File: config.mk
export PLATFORM = ihp-sg13g2
export DESIGN_NAME = date_calendar_counter
export DESIGN_NICKNAME = d
export VERILOG_FILES = /design/src/rtl/date_calendar_counter.sv
export SDC_FILE = /design/constraint.sdc
export NUM_CORES = 1
export LEC_CHECK = 0
export BUFFER_PORTS_ARGS = -buffer_cell sg13g2_buf_2
export CAP_MARGIN = 10
export CORE_MARGIN = 22
export CORE_UTILIZATION = 57
export CTS_CLUSTER_DIAMETER = 30
export CTS_CLUSTER_SIZE = 4
export DETAILED_ROUTE_END_ITERATION = 8
export PLACE_DENSITY = 0.79
export RECOVER_POWER = 50
export SETUP_SLACK_MARGIN = 0.4
export SYNTH_ARGS = -nofsm -noshare
export SYNTH_HDL_FRONTEND = slang
export SYNTH_SLANG_ARGS = --single-unit
File: constraint.sdc
create_clock -name built_in_clk -period 3.15 [get_ports built_in_clk]
set_clock_uncertainty 0.1 [all_clocks]
set_input_delay 0.1575 -clock built_in_clk [delete_from_list [all_inputs] [get_ports built_in_clk]]
set_output_delay 0.1575 -clock built_in_clk [all_outputs]
set_load 0.1 [all_outputs]
File: src/rtl/date_calendar_counter.sv
// Day/month/year calendar stage of the digital clock.
// Keeps a Gregorian date (with leap years) in binary registers, advances it on
// the day-rollover pulse, accepts validated date loads and presents BCD digits
// for the 7-segment decoders.
module date_calendar_counter #(
    parameter int unsigned YEAR_MIN  = 2000,
    parameter int unsigned YEAR_MAX  = 2099,
    parameter int unsigned RST_DAY   = 1,
    parameter int unsigned RST_MONTH = 1,
    parameter int unsigned RST_YEAR  = 2000
) (
    input  logic        built_in_clk,
    input  logic        glob_rst,
    input  logic        day_tick,
    input  logic        load_en,
    input  logic [4:0]  load_day,
    input  logic [3:0]  load_month,
    input  logic [13:0] load_year,
    output logic [7:0]  day_bcd,
    output logic [7:0]  month_bcd,
    output logic [15:0] year_bcd,
    output logic        new_year,
    output logic        load_err
);

    localparam logic [13:0] Y_MIN = 14'(YEAR_MIN);
    localparam logic [13:0] Y_MAX = 14'(YEAR_MAX);
    localparam logic [4:0]  R_DAY = 5'(RST_DAY);
    localparam logic [3:0]  R_MON = 4'(RST_MONTH);
    localparam logic [13:0] R_YR  = 14'(RST_YEAR);

    logic [4:0]  day;
    logic [3:0]  month;
    logic [13:0] year;

    logic [4:0]  cur_dim;
    logic [4:0]  load_dim;
    logic        load_ok;
    logic        date_bad;
    logic        month_end;

    // Double-dabble binary to 4-digit BCD.
    function automatic logic [15:0] bin2bcd(input logic [13:0] bin);
        logic [15:0] bcd;
        bcd = '0;
        for (int unsigned i = 0; i < 14; i++) begin
            for (int unsigned d = 0; d < 4; d++) begin
                if (bcd[4*d +: 4] >= 4'd5)
                    bcd[4*d +: 4] = bcd[4*d +: 4] + 4'd3;
            end
            bcd = {bcd[14:0], bin[13 - i]};
        end
        return bcd;
    endfunction

    // Leap test from the BCD digits: a century year is leap when its
    // hundreds count (10*thousands + hundreds) is a multiple of 4, and
    // 10*th + h == 2*th + h (mod 4); other years only need y % 4 == 0.
    function automatic logic is_leap(input logic [13:0] y);
        logic [15:0] bcd;
        logic [1:0]  cent_mod4;
        bcd       = bin2bcd(y);
        cent_mod4 = bcd[9:8] + {bcd[12], 1'b0};
        if (bcd[7:0] != 8'h00)
            return (y[1:0] == 2'b00);
        return (cent_mod4 == 2'b00);
    endfunction

    function automatic logic [4:0] days_in_month(input logic [3:0] m, input logic [13:0] y);
        logic [4:0] n;
        case (m)
            4'd4, 4'd6, 4'd9, 4'd11: n = 5'd30;
            4'd2:                    n = is_leap(y) ? 5'd29 : 5'd28;
            default:                 n = 5'd31;
        endcase
        return n;
    endfunction

    // Month lengths, load validation and end-of-month detection.
    // An out-of-range month or a zero day is forced down the end-of-month
    // path so a corrupted date re-enters the legal range on the next tick.
    always_comb begin
        cur_dim   = days_in_month(month, year);
        load_dim  = days_in_month(load_month, load_year);
        load_ok   = (load_month >= 4'd1) && (load_month <= 4'd12) &&
                    (load_day != 5'd0) && (load_day <= load_dim) &&
                    (load_year >= Y_MIN) && (load_year <= Y_MAX);
        date_bad  = (month == 4'd0) || (month > 4'd12) || (day == 5'd0);
        month_end = date_bad || (day >= cur_dim);
    end

    // Date registers and event pulses; priority reset > load > tick.
    always_ff @(posedge built_in_clk) begin
        new_year <= 1'b0;
        load_err <= 1'b0;
        if (glob_rst) begin
            day   <= R_DAY;
            month <= R_MON;
            year  <= R_YR;
        end else if (load_en) begin
            if (load_ok) begin
                day   <= load_day;
                month <= load_month;
                year  <= load_year;
            end else begin
                load_err <= 1'b1;
            end
        end else if (day_tick) begin
            if (!month_end) begin
                day <= day + 5'd1;
            end else begin
                day <= 5'd1;
                if (month < 4'd12) begin
                    month <= month + 4'd1;
                end else begin
                    month    <= 4'd1;
                    new_year <= 1'b1;
                    year     <= ((year >= Y_MAX) || (year < Y_MIN)) ? Y_MIN : year + 14'd1;
                end
            end
        end
    end

    // BCD digits for the display decoders.
    always_comb begin
        day_bcd   = 8'(bin2bcd({9'd0, day}));
        month_bcd = 8'(bin2bcd({10'd0, month}));
        year_bcd  = bin2bcd(year);
    end

endmodule

# Word-level counts from Yosys, hierarchy flattened
# Cells that the tools add are included.
[totals]
regBits = 25
input_bits = 27
elab_cells = 369
[classes]
addsub = 81
n_lt_le_gt_ge = 86
n_eq_ne = 12
muxes = 155
bitwise = 3
n_reduce_logical = 27
[ops]
columns = ["operator", "n"]
rows = [
  ["$mux 4", 111],
  ["$ge 4x3->1 const B", 65],
  ["$add 4x2->4 const B", 58],
  ["$mux 14", 6],
  ["$mux 3", 18],
  ["$ge 3x3->1 const B", 11],
  ["$add 3x2->4 const B", 8],
  ["$add 3x2->3 const B", 10],
  ["$mux 5", 4],
  ["$eq 4x3->1 const B", 4],
  ["$eq 4x4->1 const B", 4],
  ["$reduce_bool 8->1", 2],
  ["$add 14x1->14 const B", 1],
  ["$ge 14x11->1 const B", 1],
  ["$ge 14x12->1 const B", 1],
  ["$le 14x12->1 const B", 1],
  ["$lt 14x11->1 const B", 1],
  ["$mux 1", 14],
  ["$reduce_or 4->1", 3],
  ["$eq 4x2->1 const B", 2],
  ["$logic_not 2->1", 4],
  ["$pmux 2 s2", 2],
  ["$add 5x1->5 const B", 1],
  ["$ge 5x5->1", 1],
  ["20 further kinds", 31],
]

# Depth between registers and ports, before layout
# Gate-level depths: netlist of the first run.
[depth]
ltp_word = 46
depth_mapped = 29
mapped_depth_nobuf = 18

# Worst setup path before layout of the first run
# Ideal clock, no wire load.
[synth_path]
path_kind = "register to output"
startpoint = "register year[11]"
endpoint = "output port year_bcd[10]"
arrival_ps = 3487
required_time_ps = 2892
path_slack_ps = -595
path_stages_with_launch = 24
cell_sequence = "dfrbpq_1 buf_16 nor2b_2 buf_8 mux2_1 a221oi_1 o21ai_1 buf_4 mux2_1 a21o_1 nor2_1 o21ai_1 buf_4 mux2_1 nand4_1 a221oi_1 buf_2 buf_4 nor4_1 nor3_1 o21ai_1 a21oi_1 nand2b_1 o21ai_1"
[synth_via]
elab_chain_len = 22
[synth_lines]
columns = ["item", "line_no", "source"]
rows = [
  ["from (decl)", "34", "logic [13:0] year;"],
  ["from (signal assigned)", "104", "year <= load_year;"],
  ["from (signal assigned)", "118", "year <= ((year >= Y_MAX) || (year < Y_MIN)) ? Y_MIN : year + 14'd1;"],
  ["$add 3x2->4 or $ge 3x3->1 (tied branches)", "49, 48", ""],
  ["$mux 4 *", "48", "if (bcd[4*d +: 4] >= 4'd5)"],
  ["$add 4x2->4 or $ge 4x3->1 (tied branches)", "49, 48", ""],
  ["$mux 4", "48", ""],
  ["$add 4x2->4 or $ge 4x3->1 (tied branches)", "49, 48", ""],
  ["$mux 4", "48", ""],
  ["$ge 4x3->1 (tied with other cells)", "48", ""],
  ["$mux 4", "48", ""],
  ["[6 not listed]", "n/a", ""],
  ["$add 4x2->4 or $ge 4x3->1 (tied branches)", "49, 48", ""],
  ["$mux 4", "48", ""],
  ["$add 4x2->4 or $ge 4x3->1 (tied branches)", "49, 48", ""],
  ["$mux 4", "48", ""],
  ["$add 4x2->4 or $ge 4x3->1 (tied branches)", "49, 48", ""],
  ["$mux 4", "48", ""],
  ["$add 4x2->4 or $ge 4x3->1 (tied branches)", "49, 48", ""],
  ["$mux 4 *", "48", ""],
  ["to (decl)", "21", "output logic [15:0] year_bcd,"],
]
# Mark *: on every way between the ends. The rest lies on a longest branch, timed or not.

# Worst setup path in the final report of the first run
[layout_path]
startpoint = "register year[12]"
endpoint = "register year[2]"
[layout_via]
elab_chain_len = 44
[layout_lines]
columns = ["item", "line_no", "source"]
rows = [
  ["$add 3x2->4 or $ge 3x3->1 (tied branches)", "49, 48", ""],
  ["$mux 4", "48", ""],
  ["$mux 4", "71", "case (m)"],
  ["$add 4x2->4 or $ge 4x3->1 (tied branches)", "49, 48", ""],
  ["$mux 4", "48", ""],
  ["$mux 4", "71", ""],
  ["$ge 4x3->1 or $add 4x2->4 (tied branches)", "48, 49", ""],
  ["$mux 4", "48", ""],
  ["[28 not listed]", "n/a", ""],
  ["$mux 1", "66", "return (cent_mod4 == 2'b00);"],
  ["$mux 1", "71", ""],
  ["$mux 1", "73", "4'd2: n = is_leap(y) ? 5'd29 : 5'd28;"],
  ["$pmux 2 s2", "71", ""],
  ["$ge 5x5->1", "89", "month_end = date_bad || (day >= cur_dim);"],
  ["$logic_or 1x1->1", "89", ""],
  ["$reduce_bool 2->1 (no source line)", "n/a", ""],
  ["$reduce_and 4->1 (no source line)", "n/a", ""],
]
# Several ways; a longest one is shown, not always the timed one. The select of a mux whose other input is x is not followed.
# A chain may end at the register's enable or synchronous reset.

==> impl_metrics.py, run 1 <==
metrics = {
    "logic_synthesis": {
        "synth.most_common_cell": "nor2_1",
        "ys_ff_latch": 25,
        "synth_cell_types": 41,
        "syn-cell-area_um2": 9725,
        "ys_top_cells_by_count": "nor2_1, nand2_1, o21ai_1",
        "postSynthCellCount": 888,
        "synth_area_per_cell_um2": 10.95,
        "synth_warnings": 1,
        "synth_ff_type": "dfrbpq_1",
        "synth_area_leaders": "dfrbpq_1, o21ai_1, nor2_1",
        "yosys.area.top_type": "dfrbpq_1",
        "ys_seq_area_frac": 0.1260,
        "yosysTopAreaCellShare": 0.1260,
    },
    "setup_path": {
        "r2r_end": "year[2]",
        "r2r_slack_ps": -800,
        "cpMostUsedCell": "buf_1",
        "regToRegStartpoint": "year[12]",
        "crit_fanout": 5,
        "slowest_delay_ps": 290,
        "end_kind": "flop",
        "arrival_ps": 3900,
        "critPathLaunch": "year[12]",
        "slowest_stage": "nor4_1",
        "rr_worst_depth": 29,
        "worstSetupPathType": "flop to flop",
        "critical_path.endpoint": "year[2]",
        "start_kind": "flop",
        "cp.required_ps": 3100,
    },
    "pwr": {
        "ir_worst_vdd_uv": 1847,
        "power_w": 0.0008781,
        "p_per_area_nw_per_um2": 64.03,
        "p_leak_nw": 313.5,
    },
    "outcome": {
        "outcome": "complete, but fails checks",
        "violations": "negative setup slack",
    },
    "drt": {
        "dr.pass1.iters": 5,
        "first_iter_violations": 879,
        "viasPerCell": 6.860,
        "wl_um": 33390,
        "drc": 0,
        "num_vias": 8829,
        "postRouteAntennaNets": 0,
        "detail_route.wl_per_cell_um": 25.94,
    },
    "global_routing": {
        "grt_first_pass_wirelength_um": 44810,
        "grt_pass1_vias": 7252,
        "grt.total_usage": 0.1215,
        "antenna_found_initial": 0,
        "grt_max_degree": 9,
        "overflow": 0,
    },
    "floorplanning": {
        "core_um2": 16720,
        "die_y_um": 174.6,
        "dieArea_um2": 30490,
        "boundaryPins": 61,
        "fp-row-count": 34,
        "initial_core_util": 0.5817,
        "tap-cell-count": 0,
        "die_width_um": 174.6,
    },
    "clock_network": {
        "clkLatencyLatePin_ps": 210,
        "cts_made_buffers": 5,
        "clk_path_buf_depth": 2,
        "path_clk_slew_ps": 60,
        "cts_root_buffer": "buf_4",
        "cts_tree": "done",
        "h-tree-depth": 2,
        "cts_sinks": 25,
    },
    "timing": {
        "min_period_over_period": 1.255,
        "fin_crit_ps": 3953,
        "setup_violations": 39,
        "maxSlewHeadroom": 0.8258,
        "setup_slack_ps": -802.9,
        "drv_fanout": 0,
        "worstMarginPinSlew_ps": 436.9,
        "tns_ps": -23540,
        "hold_viol": 0,
        "whs_ps": 17.83,
        "rsz0062_at_grt": "true",
        "finalMaxSlewViolations": 0,
        "max_freq_mhz": 253.0,
    },
    "placed_design": {
        "placed_area_um2": 12300,
        "place_congestion": 0.5548,
        "dp_hpwl_um": 20240,
        "place_ws_ps": -404.4,
        "io_buffers": 55,
    },
    "cells_and_area": {
        "drive_above_1_share": 0.1950,
        "nNetsFinal": 1313,
        "antennaDiodeCount": 0,
        "synthToLayoutAreaGrowth_pct": 41.01,
        "design_area_um2": 13710,
    },
    "worst_hold_path": {
        "hp-class": "input pin to flop",
        "hp-start": "glob_rst",
    },
    "job": {
        "drv_cap": 0,
    },
}
stage by stage:
stage          cells  utilization
2_1_floorplan    916            -
3_3_place_gp    1177       0.7358
3_5_place_dp    1177       0.7358
4_1_cts         1248       0.7866
5_1_grt         1287       0.8203
6_report        1287       0.8203
report_power, final:
group / total (W) / internal (W) / switching, W
Combinational: 0.000308 / 0.000134 / 0.000174
Sequential: 0.000425 / 0.000421 / 0.00000455
Clock: 0.000145 / 0.0000618 / 0.0000826
critical path: cells and delay by family (launching register included):
kind,cells,cell delay (ps)
AO/OA/AOI/OAI,10,1380
buffers and inverters,13,1230
flip-flops,1,210
AND/OR/NAND/NOR,6,900
layout make-up:
type                    instances  area, um^2
fillers                       658        3005
repair buffers                468        4619
clock buffers                   5       72.58
inverters                      39       221.4
multi-input cells             717        7332
clock inverters                 3       16.33
flip-flops and latches         25        1234
tie cells                      30       217.7
flip-flops by register name (all words and copies together), names as in the netlist:
register / cells
new_year: 1
day: 5
month: 4
load_err: 1
year: 14
layer usage:
layer	share of wire	global-route usage	routed length, um	up-vias
Metal1	-	-	-	3909
Metal2	0.43	0.3409	14430	3877
Metal3	0.36	0.1562	12010	1006
Metal4	0.20	0.01352	6833	37
Metal5	0.0035	0	118	-
placed cells by master (no fill, tap or decap), types with 19 or more instances in the layout:
cell type | netlist | layout
a21o_1 | 27 | 23
a21oi_1 | 66 | 50
a21oi_2 | 5 | 21
a221oi_1 | 23 | 23
a22oi_1 | 37 | 37
and2_1 | 30 | 28
buf_1 | 59 | 309
buf_2 | 19 | 114
buf_8 | 15 | 25
dfrbpq_1 | 25 | 20
inv_1 | 37 | 37
nand2_1 | 83 | 77
nand2b_1 | 25 | 23
nand3_1 | 40 | 40
nand4_1 | 19 | 19
nor2_1 | 92 | 81
nor3_1 | 41 | 39
o21ai_1 | 79 | 79
tiehi | 1 | 25
logic make-up after synthesis:
| group | synth area share |
|---|---|
| AO/OA/AOI/OAI | 0.2551 |
| XOR/XNOR | 0.02388 |
| buffers and inverters | 0.1414 |
| flip-flops | 0.1260 |
| multiplexers | 0.02986 |
| other | 0.001493 |
| AND/OR/NAND/NOR | 0.4223 |
how the worst min path moves through the flow:
| stage | slack [ps] | depth (start not counted) | end |
|---|---|---|---|
| 3_3_place_gp | 210 | 2 | year[3] |
| 6_report | 20 | 2 | year[3] |
| 4_1_cts | 10 | 2 | year[3] |
| 5_1_grt | 6 | 2 | year[3] |
| 2_1_floorplan | 190 | 2 | year[0] |
| 3_5_place_dp | 220 | 2 | year[3] |
timing repair:
item	CTS	global route
hold buffers	0	0
gates resized for setup	62	50
setup buffers	63	39
pin swaps	66	58
gates cloned	0	0
setup endpoints to repair	39	39
No activity file was read; power rests on OpenSTA's default activity.
==> run 2, diff against run 1 <==
Settings changed: CORE_UTILIZATION 57 to 50, PLACE_DENSITY 0.79 to 0.71.
==> run 2 against run 1 <==
Compared with the run above:
- the run still ends with negative setup slack unresolved
- largest power group unchanged
- largest cell class unchanged
- design area is 4.1% lower
- routed wire length is 23% lower
- final cell count is 4.8% lower
- utilization is 13 points lower
- critical endpoint is now month[3]
- sequential share of layout area is 0.36 points higher
==> impl_metrics.py, run 2 (synthesized netlist as in run 1, its figures left out) <==
metrics = {
    "outcome": {
        "outcome": "complete, but fails checks",
        "violations": "negative setup slack",
    },
    "drt": {
        "num_vias": 7540,
        "detail_route.wl_per_cell_um": 21.09,
        "postRouteAntennaNets": 0,
        "viasPerCell": 6.155,
        "dr.pass1.iters": 5,
        "wl_um": 25840,
        "drc": 0,
        "first_iter_violations": 629,
    },
    "clock_network": {
        "cts_tree": "done",
        "cts_made_buffers": 5,
        "cts_sinks": 25,
        "h-tree-depth": 2,
        "cts_hold_buf": 0,
        "clk_path_buf_depth": 2,
        "cts_root_buffer": "buf_8",
        "clkLatencyLatePin_ps": 140,
        "path_clk_slew_ps": 30,
    },
    "timing": {
        "rsz0062_at_grt": "true",
        "max_freq_mhz": 269.3,
        "fin_crit_ps": 3713,
        "drv_fanout": 0,
        "worstMarginPinSlew_ps": 447.7,
        "hold_viol": 0,
        "setup_violations": 39,
        "min_period_over_period": 1.179,
        "finalMaxSlewViolations": 0,
        "maxSlewHeadroom": 0.8214,
        "setup_slack_ps": -563.4,
    },
    "floorplanning": {
        "fp-row-count": 36,
        "die_width_um": 183.5,
        "die_y_um": 183.5,
        "dieArea_um2": 33660,
        "core_um2": 18940,
        "initial_core_util": 0.5134,
        "tap-cell-count": 0,
        "boundaryPins": 61,
    },
    "setup_path": {
        "end_kind": "flop",
        "arrival_ps": 3650,
        "cp.required_ps": 3080,
        "r2r_slack_ps": -560,
        "worstSetupPathType": "flop to flop",
        "r2r_end": "month[3]",
        "start_kind": "flop",
        "crit_fanout": 6,
        "rr_worst_depth": 26,
        "regToRegStartpoint": "year[11]",
    },
    "pwr": {
        "p_leak_nw": 452.1,
        "ir_worst_vdd_uv": 1234,
        "p_per_area_nw_per_um2": 68.57,
        "power_w": 0.0009019,
    },
    "cells_and_area": {
        "final_cell_mix": "buf_1, buf_2, nor2_1",
        "antennaDiodeCount": 0,
        "num-fill-cells": 1003,
        "nNetsFinal": 1251,
        "mostFrequentLayoutCell": "buf_1",
        "multiInputGateArea_um2": 7305,
        "largest_register_ffs": 14,
        "synthToLayoutAreaGrowth_pct": 35.24,
        "drive_above_1_share": 0.1747,
        "ff_latch_area_um2": 1230,
        "largest-register": "year",
        "finalNonFillerCells": 1225,
        "top_regs": "year: 14 flops, day: 5 flops, month: 4 flops",
    },
    "placed_design": {
        "io_buffers": 55,
        "place_inst": 1145,
        "place_congestion": 0.5605,
        "place_ws_ps": -339.0,
        "dp_hpwl_um": 19920,
    },
    "worst_hold_path": {
        "holdPathEnd": "day[4]",
        "hp-start": "glob_rst",
        "hp-class": "input pin to flop",
        "hold_depth": 2,
    },
    "global_routing": {
        "antenna_found_initial": 0,
        "grt.total_usage": 0.09742,
        "overflow": 0,
        "grt_first_pass_wirelength_um": 40380,
        "grt_max_degree": 9,
        "grt_pass1_vias": 6893,
    },
    "job": {
        "drv_cap": 0,
    },
}
==> run 2: cell count changes in the layout (fill, tap and decap cells not counted), sizes merged <==
cell  before  now
buf      473  411
==> run 2: metal layers <==
layer   global-route usage  wire length [um]  vias to the layer above
Metal1                   -                 -                     3777
Metal5                   0                17                        -
Metal3              0.1411             10640                      399
Metal4            0.003748              2119                        4
Metal2              0.2592             13060                     3360
==> run 2: cell type report <==
cell class	instances	share of cell area
multi-input combinational	717	0.5554
sequential	25	0.09353
timing repair buffer	406	0.3074
tie	30	0.01655
clock buffer	5	0.008967
clock inverter	3	0.001242
inverter	39	0.01697
==> run 2: what timing repair did <==
item                                    4_1_cts  5_1_grt
resized for setup                            46       27
setup buffers                                43       29
pin swaps                                    41       44
cloned                                        0        0
endpoints found under the setup margin       39       39
==> run 2: worst max-delay path by stage <==
stage,startpoint,end,slack [ps],depth (start not counted)
after floorplan,year[11],year_bcd[10],-480,25
after global placement,year[10],year_bcd[10],-290,25
after detailed placement,year[11],year_bcd[9],-340,25
after CTS,year[9],year_bcd[9],-400,25
after global routing,year[9],year[8],-810,26
final,year[11],month[3],-560,26
==> run 2: stage by stage <==
step           cell area (um^2)  utilization  TNS [ps]  hold slack (ps)
2_1_floorplan             10020            -     -2417            192.5
3_3_place_gp              12130       0.6402     -6531            213.9
3_5_place_dp              12130       0.6402     -9344            220.1
5_1_grt                   13150       0.6943    -27310            96.26
4_1_cts                   12830       0.6773    -10390            89.68
6_report                  13150       0.6943    -18340            102.0
==> run 2: worst max-delay path, stage by stage, from the launching register on <==
cell and delay [ps]:
dfrbpq_2 210, nor2b_2 160, xnor2_1 100, a221oi_1 220, buf_2 140, o21ai_1 120
buf_2 120, nor3_2 120, a21o_2 170, nor2_2 60, o21ai_1 160, buf_2 130
buf_8 80, nand4_1 170, nand3_1 120, buf_1 100, buf_1 70, buf_1 70
a221oi_1 80, a22oi_1 170, or4_1 150, nand3_1 190, buf_1 130, o21ai_1 80
buf_2 130, mux2_1 170, and2_1 70
==> run 2: power by group <==
part           internal (W)  switching [W]  total (W)
clock network      0.000120      0.0000809   0.000201
registers          0.000423     0.00000438   0.000428
logic              0.000113       0.000160   0.000273
total              0.000656       0.000245   0.000902
==> run 3, diff against run 2 <==
Settings changed: ABC_AREA set to 1, BUFFER_PORTS_ARGS -buffer_cell sg13g2_buf_2 to -buffer_cell sg13g2_buf_1, PLACE_DENSITY 0.71 to 0.73.
==> run 3 against run 2 <==
Compared with the run above:
- the run still ends with negative setup slack unresolved
- register-to-register slack got worse by 1100 ps
- flip-flop and latch count did not move
- sequential share of layout area rose by 1.5 points
- clock power fell by 32%
- synthesized cell count fell by 16%
- combinational power rose to 15 times the previous value
- via count fell by 12%
- clock-buffer cell count did not move
- worst hold slack got worse by 4.6 ps
- non-clock buffer count rose by 7
- utilization rose by 10 points
- setup slack got worse by 1200 ps
- highest routed layer unchanged
==> impl_metrics.py, run 3 <==
metrics = {
    "outcome": {
        "outcome": "complete, but fails checks",
        "violations": "negative setup slack",
    },
    "global_routing": {
        "antenna_found_initial": 0,
        "grt_first_pass_wirelength_um": 33120,
        "overflow": 0,
        "grt.total_usage": 0.1012,
        "grt_max_degree": 9,
        "grt_pass1_vias": 5691,
    },
    "logic_synthesis": {
        "synth_area_leaders": "nand2_1, dfrbpq_1, nand3_1",
        "yosys.area.top_type": "nand2_1",
        "ys_seq_area_frac": 0.1672,
        "synth.most_common_cell": "nand2_1",
        "postSynthCellCount": 750,
        "yosysTopAreaCellShare": 0.2002,
        "synth_area_per_cell_um2": 9.766,
        "syn-cell-area_um2": 7325,
        "synth_cell_types": 34,
        "synth_warnings": 1,
        "ys_ff_latch": 25,
        "synth_ff_type": "dfrbpq_1",
        "ys_top_cells_by_count": "nand2_1, inv_1, nand3_1",
    },
    "setup_path": {
        "cp.depth": 54,
        "cpMostUsedCell": "nand2_2",
        "end_kind": "primary output",
        "crit_fanout": 4,
        "rr_worst_depth": 55,
        "slowest_stage": "dfrbpq_2",
        "arrival_ps": 4640,
        "slowest_delay_ps": 210,
        "cp.required_ps": 2890,
        "crit_family": "simple AND/OR/NAND/NOR gates",
        "worstSetupPathType": "flop to primary output",
        "path_buf_inv": 20,
        "start_kind": "flop",
    },
    "pwr": {
        "p_sw_frac": 0.5294,
        "p_sw_w": 0.002492,
        "p_comb_frac": 0.876,
        "p_leak_nw": 268.0,
        "ir_worst_vdd_uv": 37810,
        "seqPwrFrac": 0.095,
        "clkPwrFrac": 0.029,
        "p_int_w": 0.002215,
        "p_per_area_nw_per_um2": 417.4,
    },
    "timing": {
        "fin_crit_ps": 4896,
        "hold_viol": 0,
        "tns_ps": -59260,
        "maxSlewHeadroom": 0.8298,
        "finalMaxSlewViolations": 0,
        "rsz0062_at_grt": "true",
        "min_period_over_period": 1.554,
        "worstMarginPinSlew_ps": 426.8,
        "drv_fanout": 0,
        "setup_slack_ps": -1746,
        "max_freq_mhz": 204.3,
        "setup_violations": 40,
    },
    "placed_design": {
        "dp_hpwl_um": 15310,
        "place_ws_ps": -1443,
        "io_buffers": 55,
        "place_congestion": 0.5428,
    },
    "cells_and_area": {
        "antennaDiodeCount": 0,
        "synthToLayoutAreaGrowth_pct": 53.98,
        "nNetsFinal": 1199,
        "final_util": 0.7989,
        "largest_register_ffs": 14,
        "largest-register": "year",
        "num-fill-cells": 614,
        "ff_latch_area_um2": 1228,
        "mostFrequentLayoutCell": "buf_1",
        "multiInputGateArea_um2": 5672,
        "final_cell_mix": "buf_1, nand2_2, nand2_1",
        "drive_above_1_share": 0.2003,
        "top_regs": "year: 14 flops, day: 5 flops, month: 4 flops",
    },
    "clock_network": {
        "clkLatencyLatePin_ps": 200,
        "cts_made_buffers": 5,
        "cts_root_buffer": "buf_4",
        "clk_path_buf_depth": 2,
        "cts_hold_buf": 0,
        "path_clk_slew_ps": 50,
        "cts_tree": "done",
        "cts_sinks": 25,
        "h-tree-depth": 2,
    },
    "floorplanning": {
        "fp-row-count": 31,
        "dieArea_um2": 27240,
        "core_um2": 14120,
        "die_y_um": 165.0,
        "boundaryPins": 61,
        "die_width_um": 165.0,
        "tap-cell-count": 0,
        "initial_core_util": 0.5188,
    },
    "drt": {
        "postRouteAntennaNets": 0,
        "drc": 0,
        "wl_um": 22160,
        "first_iter_violations": 577,
        "viasPerCell": 5.635,
        "dr.pass1.iters": 5,
        "detail_route.wl_per_cell_um": 18.89,
        "num_vias": 6610,
    },
    "worst_hold_path": {
        "hold_depth": 2,
        "hp-class": "input pin to flop",
    },
    "job": {
        "drv_cap": 0,
    },
}
-- run 3: changes by cell type in the layout (fill, tap and decap cells not counted), moves of 26 or more --
cell / change
a22oi_1: -30
and2_1: -27
buf_1: +92
buf_2: -70
inv_1: +52
nand2_1: +45
nand2_2: +123
nand3_1: +35
nor2_1: -44
nor3_1: -26
o21ai_1: -34
-- run 3: cells by family (layout without fill, tap and decap cells) --
kind of cell	count (synthesis)	count (layout)	synth area share
and+or+nand+nor	477	477	0.5534
buffers and inverters	125	520	0.1102
AOI/OAI and AO/OA	105	105	0.1355
DFF	25	25	0.1672
xor gates and xnor gates	16	16	0.03171
other	2	30	0.001982
-- run 3: path summary, 6_finish.rpt --
kind,startpoint,end,slack [ps]
max,year[11],year_bcd[8],-1750
min,glob_rst,month[1],100
min reg2reg,month[2],month[2],240
max reg2reg,year[11],year[11],-1710
-- run 3: area by class of cell --
type / count / share of cell area
Timing Repair Buffer: 413 / 0.3084
Clock buffer: 5 / 0.006435
Clock inverter: 3 / 0.001448
Sequential cell: 25 / 0.1089
Tie cell: 30 / 0.01931
Multi-Input combinational cell: 598 / 0.5029
Inverter: 99 / 0.05261
-- run 3: through the flow --
step / total power, W / cells / hold slack, ps / instance area, um^2
6_report: 0.004708 / 1173 / 97.41 / 11280
5_1_grt: 0.004973 / 1173 / 91.88 / 11280
4_1_cts: 0.004415 / 1133 / 85.18 / 10800
3_3_place_gp: 0.003715 / 1048 / 225.2 / 9845
3_5_place_dp: 0.003833 / 1048 / 228.7 / 9845
2_1_floorplan: 0.002599 / 778 / 175.6 / 7682
-- run 3: repair_timing --
action	CTS	global route
setup endpoints to repair	40	40
pin swaps	66	51
setup buffers	77	40
resized for setup	64	46
gates cloned	0	0
-- run 3: routing by layer --
| layer | track usage | routed length, um | share of wire | up-vias |
|---|---|---|---|---|
| Metal1 | - | - | - | 3242 |
| Metal2 | 0.3011 | 11880 | 0.54 | 2847 |
| Metal3 | 0.1150 | 7236 | 0.33 | 511 |
| Metal4 | 0.01400 | 3012 | 0.14 | 10 |
| Metal5 | 0 | 35 | 0.0016 | - |
-- run 3: power by group through the flow --
stage | Sequential [W] | Clock (W) | Combinational (W)
final | 0.000445 | 0.000137 | 0.00413
after global routing | 0.000447 | 0.000152 | 0.00437
after CTS | 0.000445 | 0.000139 | 0.00383
after detailed placement | 0.000451 | 0 | 0.00338
after global placement | 0.000450 | 0 | 0.00326
after floorplan | 0.000449 | 0 | 0.00215
